--- config.mk ---
export PLATFORM = asap7
export DESIGN_NAME = move_scheduler
export DESIGN_NICKNAME = d
export VERILOG_FILES = /design/src/rtl/move_scheduler.sv
export SDC_FILE = /design/constraint.sdc
export NUM_CORES = 1
export LEC_CHECK = 0
export ABC_AREA = 1
export BUFFER_PORTS_ARGS = -buffer_cell BUFx2_ASAP7_75t_R
export CAP_MARGIN = 20
export CORE_MARGIN = 1.5
export CORE_UTILIZATION = 35
export CORNER = TC
export DETAILED_ROUTE_END_ITERATION = 8
export GPL_TIMING_DRIVEN = 0
export MAX_ROUTING_LAYER = M5
export SYNTH_ARGS = -nofsm -noshare
export SYNTH_HDL_FRONTEND = slang
export SYNTH_SLANG_ARGS = --single-unit
export TNS_END_PERCENT = 20
--- constraint.sdc ---
# times in ps, capacitances in fF
create_clock -name clk -period 1020 [get_ports clk]
set_input_delay 102 -clock clk [delete_from_list [all_inputs] [get_ports clk]]
set_output_delay 102 -clock clk [all_outputs]
set_load 1 [all_outputs]
--- src/rtl/move_scheduler.sv ---
// Snake step scheduler: paces step requests from the BCD score and buffers
// direction keys in a 2-entry FIFO that rejects same-heading and reversing turns.
module move_scheduler #(
  parameter int unsigned BASE_PERIOD = 25_000_000,
  parameter int unsigned PERIOD_DEC  = 2_000_000,
  parameter int unsigned MIN_PERIOD  = 5_000_000,
  parameter int unsigned CNT_W       = 32
) (
  input  logic        clk,
  input  logic        rst_n,
  input  logic [1:0]  status,
  input  logic [15:0] point,
  input  logic        key_up,
  input  logic        key_down,
  input  logic        key_left,
  input  logic        key_right,
  input  logic        step_ack,
  output logic        step_req,
  output logic [1:0]  step_dir,
  output logic [1:0]  cur_dir,
  output logic [3:0]  level,
  output logic [1:0]  q_count
);

  localparam logic [1:0] ST_RESTART = 2'b00;
  localparam logic [1:0] ST_PLAY    = 2'b10;
  localparam logic [1:0] DIR_RIGHT  = 2'b11;

  localparam logic [CNT_W-1:0] BASE_C = CNT_W'(BASE_PERIOD);
  localparam logic [CNT_W-1:0] DEC_C  = CNT_W'(PERIOD_DEC);
  localparam logic [CNT_W-1:0] MIN_C  = CNT_W'(MIN_PERIOD);

  typedef enum logic [1:0] {IDLE, COUNT, WAIT} state_t;

  state_t           state, state_d;
  logic [CNT_W-1:0] cnt, cnt_d;
  logic [CNT_W-1:0] dec, diff, period, period_m1;
  logic             step_req_d;
  logic [1:0]       step_dir_d, cur_dir_d, q_count_d;
  logic [3:0]       level_d, level_in;
  logic [1:0]       fifo0, fifo1, fifo0_d, fifo1_d;
  logic [1:0]       key_dir, ref_dir, count_pop;
  logic             key_any, pop, accept;
  logic             unused_point;

  assign unused_point = ^{point[15:8], point[3:0]};

  // Step period from the latched level, floored at MIN and guarded against underflow
  always_comb begin
    dec       = CNT_W'(level) * DEC_C;
    diff      = BASE_C - dec;
    period    = (dec >= BASE_C || diff < MIN_C) ? MIN_C : diff;
    period_m1 = period - CNT_W'(1);
    level_in  = (point[7:4] > 4'd9) ? 4'd9 : point[7:4];
  end

  // Next-state, step engine and direction FIFO
  always_comb begin
    state_d    = state;
    cnt_d      = cnt;
    step_req_d = step_req;
    step_dir_d = step_dir;
    cur_dir_d  = cur_dir;
    level_d    = level;
    q_count_d  = q_count;
    fifo0_d    = fifo0;
    fifo1_d    = fifo1;
    pop        = 1'b0;
    accept     = 1'b0;
    count_pop  = q_count;
    key_any    = key_up | key_down | key_left | key_right;
    if (key_up)        key_dir = 2'b00;
    else if (key_down) key_dir = 2'b01;
    else if (key_left) key_dir = 2'b10;
    else               key_dir = 2'b11;
    // Tail of the queue (or the head being popped, or the heading) is the turn reference
    if (q_count == 2'd0)      ref_dir = cur_dir;
    else if (q_count == 2'd2) ref_dir = fifo1;
    else                      ref_dir = fifo0;

    if (status != ST_PLAY) begin
      state_d    = IDLE;
      cnt_d      = '0;
      step_req_d = 1'b0;
      q_count_d  = 2'd0;
      if (status == ST_RESTART) begin
        cur_dir_d  = DIR_RIGHT;
        step_dir_d = DIR_RIGHT;
        level_d    = 4'd0;
      end
    end else begin
      case (state)
        IDLE: begin
          state_d = COUNT;
          cnt_d   = '0;
          level_d = level_in;
        end
        COUNT: begin
          if (cnt == period_m1) begin
            pop        = (q_count != 2'd0);
            cur_dir_d  = pop ? fifo0 : cur_dir;
            step_dir_d = pop ? fifo0 : cur_dir;
            step_req_d = 1'b1;
            state_d    = WAIT;
          end else begin
            cnt_d = cnt + CNT_W'(1);
          end
        end
        WAIT: begin
          if (step_ack) begin
            step_req_d = 1'b0;
            cnt_d      = '0;
            level_d    = level_in;
            state_d    = COUNT;
          end
        end
        default: state_d = IDLE;
      endcase

      count_pop = q_count - 2'(pop);
      if (pop) fifo0_d = fifo1;
      accept = key_any && (key_dir != ref_dir) && (key_dir != (ref_dir ^ 2'b01))
               && (count_pop != 2'd2);
      if (accept) begin
        if (count_pop == 2'd0) fifo0_d = key_dir;
        else                   fifo1_d = key_dir;
      end
      q_count_d = count_pop + 2'(accept);
    end
  end

  always_ff @(posedge clk) begin
    if (!rst_n) begin
      state    <= IDLE;
      cnt      <= '0;
      step_req <= 1'b0;
      step_dir <= DIR_RIGHT;
      cur_dir  <= DIR_RIGHT;
      level    <= 4'd0;
      q_count  <= 2'd0;
      fifo0    <= 2'd0;
      fifo1    <= 2'd0;
    end else begin
      state    <= state_d;
      cnt      <= cnt_d;
      step_req <= step_req_d;
      step_dir <= step_dir_d;
      cur_dir  <= cur_dir_d;
      level    <= level_d;
      q_count  <= q_count_d;
      fifo0    <= fifo0_d;
      fifo1    <= fifo1_d;
    end
  end

endmodule
==> results of run 1 <==
==> power breakdown <==
group          switching [µW]  internal (µW)
clock network            20.2           14.1
logic                    13.3           6.55
registers               0.351           54.7
==> final cells by class <==
cell class	instances	area (µm²)	share of cell area, %
multi-input combinational	371	42.0	63.0
sequential	47	13.7	20.6
inverter	84	3.76	5.64
tap	96	2.80	4.20
buffer	23	1.92	2.89
timing repair buffer	22	1.60	2.41
clock buffer	6	0.714	1.07
clock inverter	2	0.175	0.262
==> registers in the layout, summed over array words and instances, names as in the netlist <==
signal / count
fifo0: 2
cur_dir: 2
cnt: 32
level: 4
fifo1: 2
q_count: 2
step_req: 1
state: 2
==> through the flow <==
| step | area (µm²) | cells | setup slack [ps] |
|---|---|---|---|
| finish | 66.7 | 651 | 581 |
| global route | 66.7 | 651 | 560 |
| CTS | 66.7 | 651 | 582 |
| detailed placement | 65.8 | 643 | 582 |
| global placement | 65.8 | 643 | 585 |
| floorplan | 61.4 | 525 | 620 |
==> cell usage in the layout (no fill, tap or decap), drive strengths merged <==
cell    instances
AND2           12
OAI21          27
NAND3          50
NAND2          48
XOR2           26
AO21           40
NOR2           57
XNOR2           2
AO32            1
NOR3            4
OA21           10
AND4            7
OR2             1
OR3            14
DFFHQN         47
OR4             3
INV            86
AND5            1
OA211           1
AOI21          48
AO221           1
AND3           16
BUF            51
AOI22           2
==> path summary, 6_finish.rpt <==
kind,startpoint,endpoint,slack [ps],depth (start not counted)
worst max-delay path,cnt[0],cnt[30],581,15
worst min register to register,fifo1[0],fifo1[0],65,3
worst min-delay path,rst_n,cur_dir[0],64,2
worst max register to register,cnt[0],cnt[30],581,15
==> cells by family after synthesis <==
group,count (synthesis),synth area share (%)
buffers and inverters,107,9.26
XOR/XNOR,28,7.36
AND/OR/NAND/NOR,213,38.3
AO/OA/AOI/OAI,130,22.7
flip-flops,47,22.3
==> per-layer routing <==
metal  wire length, µm  share of wire [%]  global-route usage [%]  up-vias
M7                   0                  0                       -        -
M6                   0                  0                       -        0
M5                  38                3.1                    1.39        0
M4                  54                4.4                    1.31       28
M3                 612                 49                    11.9      148
M2                 535                 43                    13.3     2391
M1                   -                  -                       -     1764
==> flow_metrics.tcl, run 1 <==
set metrics [dict create \
    start_util_pct 35.8 \
    slew_viol_final 0 \
    wire_per_inst_um 1.91 \
    place.gp.congestion 0.597 \
    synth_cells 525 \
    dp_hpwl_um 977 \
    fin_crit_sh_pct 43.0 \
    setup_viol 0 \
    yosys_register_bits 47 \
    path_clk_slew_ps 30 \
    portBuffers 22 \
    cts_resized 0 \
    grt_pass1_wl_um 1990 \
    numCtsBuffers 5 \
    cp_top_family "simple AND/OR/NAND/NOR gates" \
    cts_root_buffer "BUFx4" \
    synth.most_common_cell "INVx1" \
    htreeDepth 2 \
    yosys-top-cells-area "DFFHQNx1 22%, NAND3x1 13%, AOI21x1 9.1%" \
    ys_seq_area_share_pct 22.3 \
    period_needed_ps 439 \
    arrival_ps 489 \
    grt_max_degree 16 \
    viasPerCell 6.65 \
    fp.dieH_um 16.2 \
    grt_overflow 0 \
    avgSynthCellArea_um2 0.117 \
    max_cap_viol_count 0 \
    whs_ps 64.2 \
    fin_skew_ps 4.41 \
    area_delta_synth_final_pct 8.62 \
    final_layout_size_suffix_gt1_share_pct 21.4 \
    first_global_vias 4194 \
    outcome "finished clean" \
    p_total_uw 109 \
    p_leak_uw 0.0564 \
    clk_path_buf_depth 2 \
    crit_slowest_cell "DFFHQNx1" \
    critPathCaptureType "register" \
    grt_use_total_pct 7.52 \
    cts_tree "done" \
    cts_setup_buffers 0 \
    route.antenna.remaining_nets 0 \
    vias 4331 \
    io_pins 36 \
    rows 48 \
    die_w_um 16.2 \
    synth_ff_type "DFFHQNx1" \
    num_antenna_cells 0 \
    firstDrtPassIters 2 \
    max_freq_ghz 2.28 \
    clock-sinks 47 \
    ys_types 33 \
    cp-start-kind "register" \
    drt-initial-drc-count 68 \
    fin_nets 579 \
    timing_hold_violations_final 0 \
    rsz0062_at_grt "false" \
    holdCritPathClass "primary input to register" \
    hold_buffers 0 \
    fin_util_pct 38.9 \
    dieArea_um2 264 \
    crit_type "register to register" \
    wl_um 1240 \
    yosysTopAreaCellShare_pct 22.3 \
    cp_max_fo 6 \
    tightest_slew_ps 113 \
    yosysWarnings 1 \
    drc 0 \
    synth_nets 550 \
    synth.top_cells.by_count "79 x INVx1, 51 x NOR2x1, 48 x AOI21x1, 48 x NAND3x1, 47 x DFFHQNx1" \
    nFillCells 876 \
    p_per_area_nw_per_um2 1640 \
    required_ps 1070 \
    core-area_um2 171 \
    relSlewSlack_pct 64.6 \
    worstSkewPairLatency_ps 61 \
    async_reset_ff_share_pct 0 \
    path_cells "NOR2x2, NAND3x2, NOR2x1, NAND2x1, NOR2x2, NAND2x2, INVx2, NAND2x2, NOR2x2, NAND2x1, NOR2x1, INVx1, NOR2x1, OR3x1, AOI21x1" \
    cp_slowest_stage_delay_ps 77 \
    peakVddDrop_v 0.000572 \
    synth_area_um2 61.4 \
    finalSetupTns_ps 0 \
    critical_path_buf_inv_count 2 \
    synth_top_cell_by_area "DFFHQNx1" \
]
(Power assumes the default switching activity.)
==> inputs of run 2 (changes only) <==
==> constraint.sdc (replaced) <==
# times in ps, capacitances in fF
create_clock -name clk -period 410 [get_ports clk]
set_input_delay 41 -clock clk [delete_from_list [all_inputs] [get_ports clk]]
set_output_delay 41 -clock clk [all_outputs]
set_load 1 [all_outputs]
==> run 2 against run 1 <==
Effect of this change:
- first-iteration DRC count shrank 10%
- worst setup slack got worse by 560 ps
- power grew to 2.5 times the previous value
- maximum frequency rose by 12%
- clock skew up 0.34 ps
- sequential power increased by 150%
- count of clock-buffer cells in the layout stayed put
- sequential share of layout area down 0.54 points
==> flow_metrics.tcl, run 2 (synthesis gave the netlist of run 1 again) <==
set metrics [dict create \
    outcome "finished clean" \
    fin_skew_ps 4.74 \
    reg.largest.list "cnt x32, level x4" \
    first_global_vias 4234 \
    r2r_start "level[1]" \
    htreeDepth 2 \
    cts_root_buffer "BUFx4" \
    hp-start "rst_n" \
    required_ps 465 \
    critPathCaptureType "register" \
    p_int_uw 188 \
    arrival_ps 449 \
    timing_hold_violations_final 0 \
    p_leak_uw 0.0604 \
    p_total_uw 274 \
    period_needed_ps 393 \
    vias 4423 \
    p_per_area_nw_per_um2 4000 \
    hold_buffers 0 \
    setup_ws_ps 16.8 \
    combPwrFrac_pct 18.7 \
    start_util_pct 35.8 \
    largest_register "cnt" \
    clk_path_buf_depth 2 \
    die_w_um 16.2 \
    drt-initial-drc-count 61 \
    relSlewSlack_pct 75.0 \
    largest_reg_flops 32 \
    drc 0 \
    tightest_slew_ps 80.1 \
    io_pins 36 \
    slew_viol_final 0 \
    grt_overflow 0 \
    holdCritPathClass "primary input to register" \
    worstSkewPairLatency_ps 61 \
    final_common_cell "INVx1" \
    cp_max_fo 10 \
    peakVddDrop_v 0.00140 \
    num_antenna_cells 0 \
    dp_worst_setup_slack_ps -27.7 \
    cp-start-kind "register" \
    grt_max_degree 16 \
    grt_pass1_wl_um 2000 \
    fp.dieH_um 16.2 \
    nFillCells 882 \
    fin_nets 594 \
    portBuffers 22 \
    startpoint "level[1]" \
    p_seq_share_pct 50.1 \
    fin_crit_sh_pct 95.9 \
    p_sw_uw 85.1 \
    firstDrtPassIters 3 \
    viasPerCell 6.64 \
    clock-sinks 47 \
    cts_tree "done" \
    max_cap_viol_count 0 \
    grt_use_total_pct 7.56 \
    final_layout_size_suffix_gt1_share_pct 24.9 \
    final_cell_mix "76 x INVx1, 51 x NOR2x1, 48 x AOI21x1, 48 x NAND3x1, 47 x DFFHQNx1" \
    dp_hpwl_um 977 \
    core-area_um2 171 \
    numCtsBuffers 5 \
    place.gp.congestion 0.597 \
    rows 48 \
    area_delta_synth_final_pct 11.5 \
    dieArea_um2 264 \
    clkPwrFrac_pct 31.3 \
    wire_per_inst_um 1.89 \
    wl_um 1260 \
    route.antenna.remaining_nets 0 \
    max_freq_ghz 2.54 \
    crit_type "register to register" \
    p_sw_share_pct 31.1 \
    rsz0062_at_grt "false" \
    path_clk_slew_ps 29 \
    setup_viol 0 \
]
run 2: final timing paths:
| kind | endpoint | slack [ps] | depth (start not counted) |
|---|---|---|---|
| worst min-delay path | cur_dir[0] | 3 | 2 |
| worst min register to register | fifo1[0] | 66 | 3 |
| worst max-delay path | fifo0[0] | 17 | 15 |
| worst max register to register | fifo0[0] | 17 | 15 |
run 2: power by group through the flow:
stage	registers, µW	logic, µW	clock network, µW
after floorplan	143	41.4	0
after global placement	143	49.1	0
after detailed placement	143	49.4	0
after CTS	137	49.8	86.9
after global routing	137	53.3	90.5
final	137	51.0	85.6
run 2: layout make-up:
cell class              instances  area [µm²]  share of cell area (%)
multi-input cells             371        42.3                    61.8
flip-flops and latches         47        13.7                    20.0
inverters                      84        3.81                    5.56
repair buffers                 37        2.97                    4.34
well taps                      96        2.80                    4.09
plain buffers                  23        2.01                    2.94
clock buffers                   6       0.714                    1.04
clock inverters                 2       0.175                   0.256
run 2: through the flow:
step           cells  TNS (ps)  utilization, %  hold WS [ps]  instance area (µm²)
6_report         666         0            39.9          2.61                 68.5
5_1_grt          666         0            39.9          1.14                 68.5
4_1_cts          656     -7.36            39.2         0.511                 67.2
3_5_place_dp     643     -83.0            38.4          65.3                 65.8
3_3_place_gp     643     -66.9            38.4          64.4                 65.8
2_1_floorplan    525         0               -          51.4                 61.4
run 2: timing repair:
action,CTS,global route
resized for setup,4,8
hold endpoints to repair,0,0
pin swaps,4,5
setup buffers,5,10
endpoints found under the setup margin,10,31
run 2: critical path: stages, from the launching register on:
cell      delay [ps]
DFFHQNx1          69
BUFx4f            37
NAND2x1           26
NOR2x1            14
INVx1             16
NAND2x1           13
XOR2x2            39
NOR2x1            13
NAND3x1           22
NOR2x1            14
NAND2x1           22
NOR2x1            26
INVx1             20
AOI21x1           23
OAI21x1           20
AOI21x1           11
run 2: routing by layer:
layer  wire [µm]  track usage (%)  vias up
M7             0                -        -
M6             0                -        0
M5            38             1.39        0
M4            53             1.29       29
M3           626             12.0      133
M2           540             13.3     2467
M1             -                -     1794
==> inputs of run 3 (changes only) <==
--- a/config.mk
+++ b/config.mk
@@ -6,11 +6,13 @@
 export NUM_CORES = 1
 export LEC_CHECK = 0
 export ABC_AREA = 1
+export ABC_CLOCK_PERIOD_IN_PS = 410
 export BUFFER_PORTS_ARGS = -buffer_cell BUFx2_ASAP7_75t_R
 export CAP_MARGIN = 20
 export CORE_MARGIN = 1.5
 export CORE_UTILIZATION = 35
 export CORNER = TC
+export CTS_BUF_LIST = BUFx2_ASAP7_75t_R BUFx4_ASAP7_75t_R BUFx8_ASAP7_75t_R
 export DETAILED_ROUTE_END_ITERATION = 8
 export GPL_TIMING_DRIVEN = 0
 export MAX_ROUTING_LAYER = M5
==> run 3 against run 2 <==
Effect of this change:
- clock skew up 0.26 ps
- critical endpoint unchanged
- hold slack improved by 0.15 ps
- cell count unchanged
- critical path type unchanged
- clock power down 11%
- largest cell class unchanged
==> flow_metrics.tcl, run 3 (synthesis gave the netlist of run 1 again) <==
set metrics [dict create \
    holdCritPathClass "primary input to register" \
    cts_tree "done" \
    cp_max_fo 10 \
    p_per_area_nw_per_um2 3860 \
    seqCellArea_um2 13.7 \
    wire_per_inst_um 1.89 \
    io_pins 36 \
    portBuffers 22 \
    tightest_slew_ps 81.8 \
    final_common_cell "INVx1" \
    start_util_pct 35.8 \
    fin_nets 594 \
    fin_util_pct 39.8 \
    viasPerCell 6.59 \
    place.gp.congestion 0.597 \
    final_layout_size_suffix_gt1_share_pct 24.9 \
    clk_path_buf_depth 2 \
    m3_length_um 628 \
    path_clk_slew_ps 29 \
    peakVddDrop_v 0.00139 \
    worstSkewPairLatency_ps 61 \
    period_needed_ps 395 \
    reg.largest.list "cnt x32, level x4" \
    relSlewSlack_pct 74.4 \
    dieArea_um2 264 \
    wl_um 1260 \
    grt_use_total_pct 7.55 \
    arrival_ps 450 \
    finalSetupTns_ps 0 \
    route.m4.wl_um 54 \
    nFillCells 891 \
    first_global_vias 4234 \
    clock-sinks 47 \
    fin_crit_sh_pct 96.3 \
    slew_viol_final 0 \
    route.antenna.remaining_nets 0 \
    fin_skew_ps 5.01 \
    fp.dieH_um 16.2 \
    multi_input_area_um2 42.3 \
    grt_max_degree 16 \
    area_delta_synth_final_pct 11.3 \
    crit_type "register to register" \
    cts_root_buffer "BUFx4" \
    firstDrtPassIters 3 \
    numCtsBuffers 5 \
    required_ps 465 \
    cp-start-kind "register" \
    drc 0 \
    largest_reg_flops 32 \
    largest_register "cnt" \
    drt-initial-drc-count 65 \
    max_cap_viol_count 0 \
    dp_hpwl_um 977 \
    setup_viol 0 \
    die_w_um 16.2 \
    max_freq_ghz 2.53 \
    critPathCaptureType "register" \
    num_antenna_cells 0 \
    grt_pass1_wl_um 2000 \
    wl_m2_um 538 \
    final_cell_mix "76 x INVx1, 51 x NOR2x1, 48 x AOI21x1, 48 x NAND3x1, 47 x DFFHQNx1" \
    rows 48 \
    core-area_um2 171 \
    outcome "finished clean" \
    timing_hold_violations_final 0 \
    p_leak_uw 0.0601 \
    vias 4387 \
    grt_overflow 0 \
    htreeDepth 2 \
]
-- run 3: cell types whose count changed in the layout (fill, tap and decap cells not counted), sizes merged --
cell  previous run  this run
INV             86        87
BUF             66        65
-- run 3: stage by stage --
stage	instance area [µm²]	setup slack (ps)	instances	total power (µW)	hold WS, ps
after detailed placement	65.8	-27.7	643	192	65.3
final	68.3	15.4	666	264	2.75
after CTS	67.1	-3.67	656	264	0.588
after global routing	68.3	-0.269	666	271	1.25
after global placement	65.8	-25.5	643	192	64.4
after floorplan	61.4	9.78	525	184	51.4
-- run 3: worst max-delay path, stage by stage (launching register included) --
cell and delay, ps:
DFFHQNx1 69, BUFx4f 37, NAND2x1 26, NOR2x1 14
INVx1 16, NAND2x1 14, XOR2x2 39, NOR2x1 13
NAND3x1 22, NOR2x1 14, NAND2x1 22, NOR2x1 26
INVx1 20, AOI21x1 23, OAI21x1 20, AOI21x1 11
-- run 3: routing by layer --
| layer | share of wire, % | GRT usage, % | vias up |
|---|---|---|---|
| M1 | - | - | 1793 |
| M2 | 43 | 13.3 | 2440 |
| M3 | 50 | 12.0 | 126 |
| M4 | 4.3 | 1.29 | 28 |
| M5 | 3.0 | 1.34 | 0 |
| M6 | 0 | - | 0 |
| M7 | 0 | - | - |
-- run 3: final timing paths --
kind	from	end	slack (ps)	cells past startpoint
max	level[1]	fifo0[0]	15	15
min	rst_n	cur_dir[0]	3	2
max reg2reg	level[1]	fifo0[0]	15	15
min reg2reg	fifo1[0]	fifo1[0]	66	3
-- run 3: cell type report --
cell class / instances / area share [%]
inverters: 84 / 5.57
multi-input cells: 371 / 61.9
plain buffers: 23 / 2.94
well taps: 96 / 4.10
flip-flops and latches: 47 / 20.1
repair buffers: 37 / 4.35
clock buffers: 5 / 0.747
clock inverters: 3 / 0.341
-- run 3: what timing repair did --
item	in CTS	in global routing
cloned	0	0
endpoints found under the setup margin	10	31
resized for setup	4	8
hold endpoints to repair	0	0
pin swaps	4	6
hold buffers	0	0
setup buffers	5	10
-- run 3: power by group --
part | switching [µW] | total (µW) | leakage (µW) | internal [µW]
Combinational | 33.7 | 51.1 | 0.0490 | 17.3
Clock | 50.3 | 75.8 | 0.000853 | 25.5
Sequential | 0.877 | 137 | 0.0103 | 136
Total | 84.9 | 264 | 0.0601 | 179
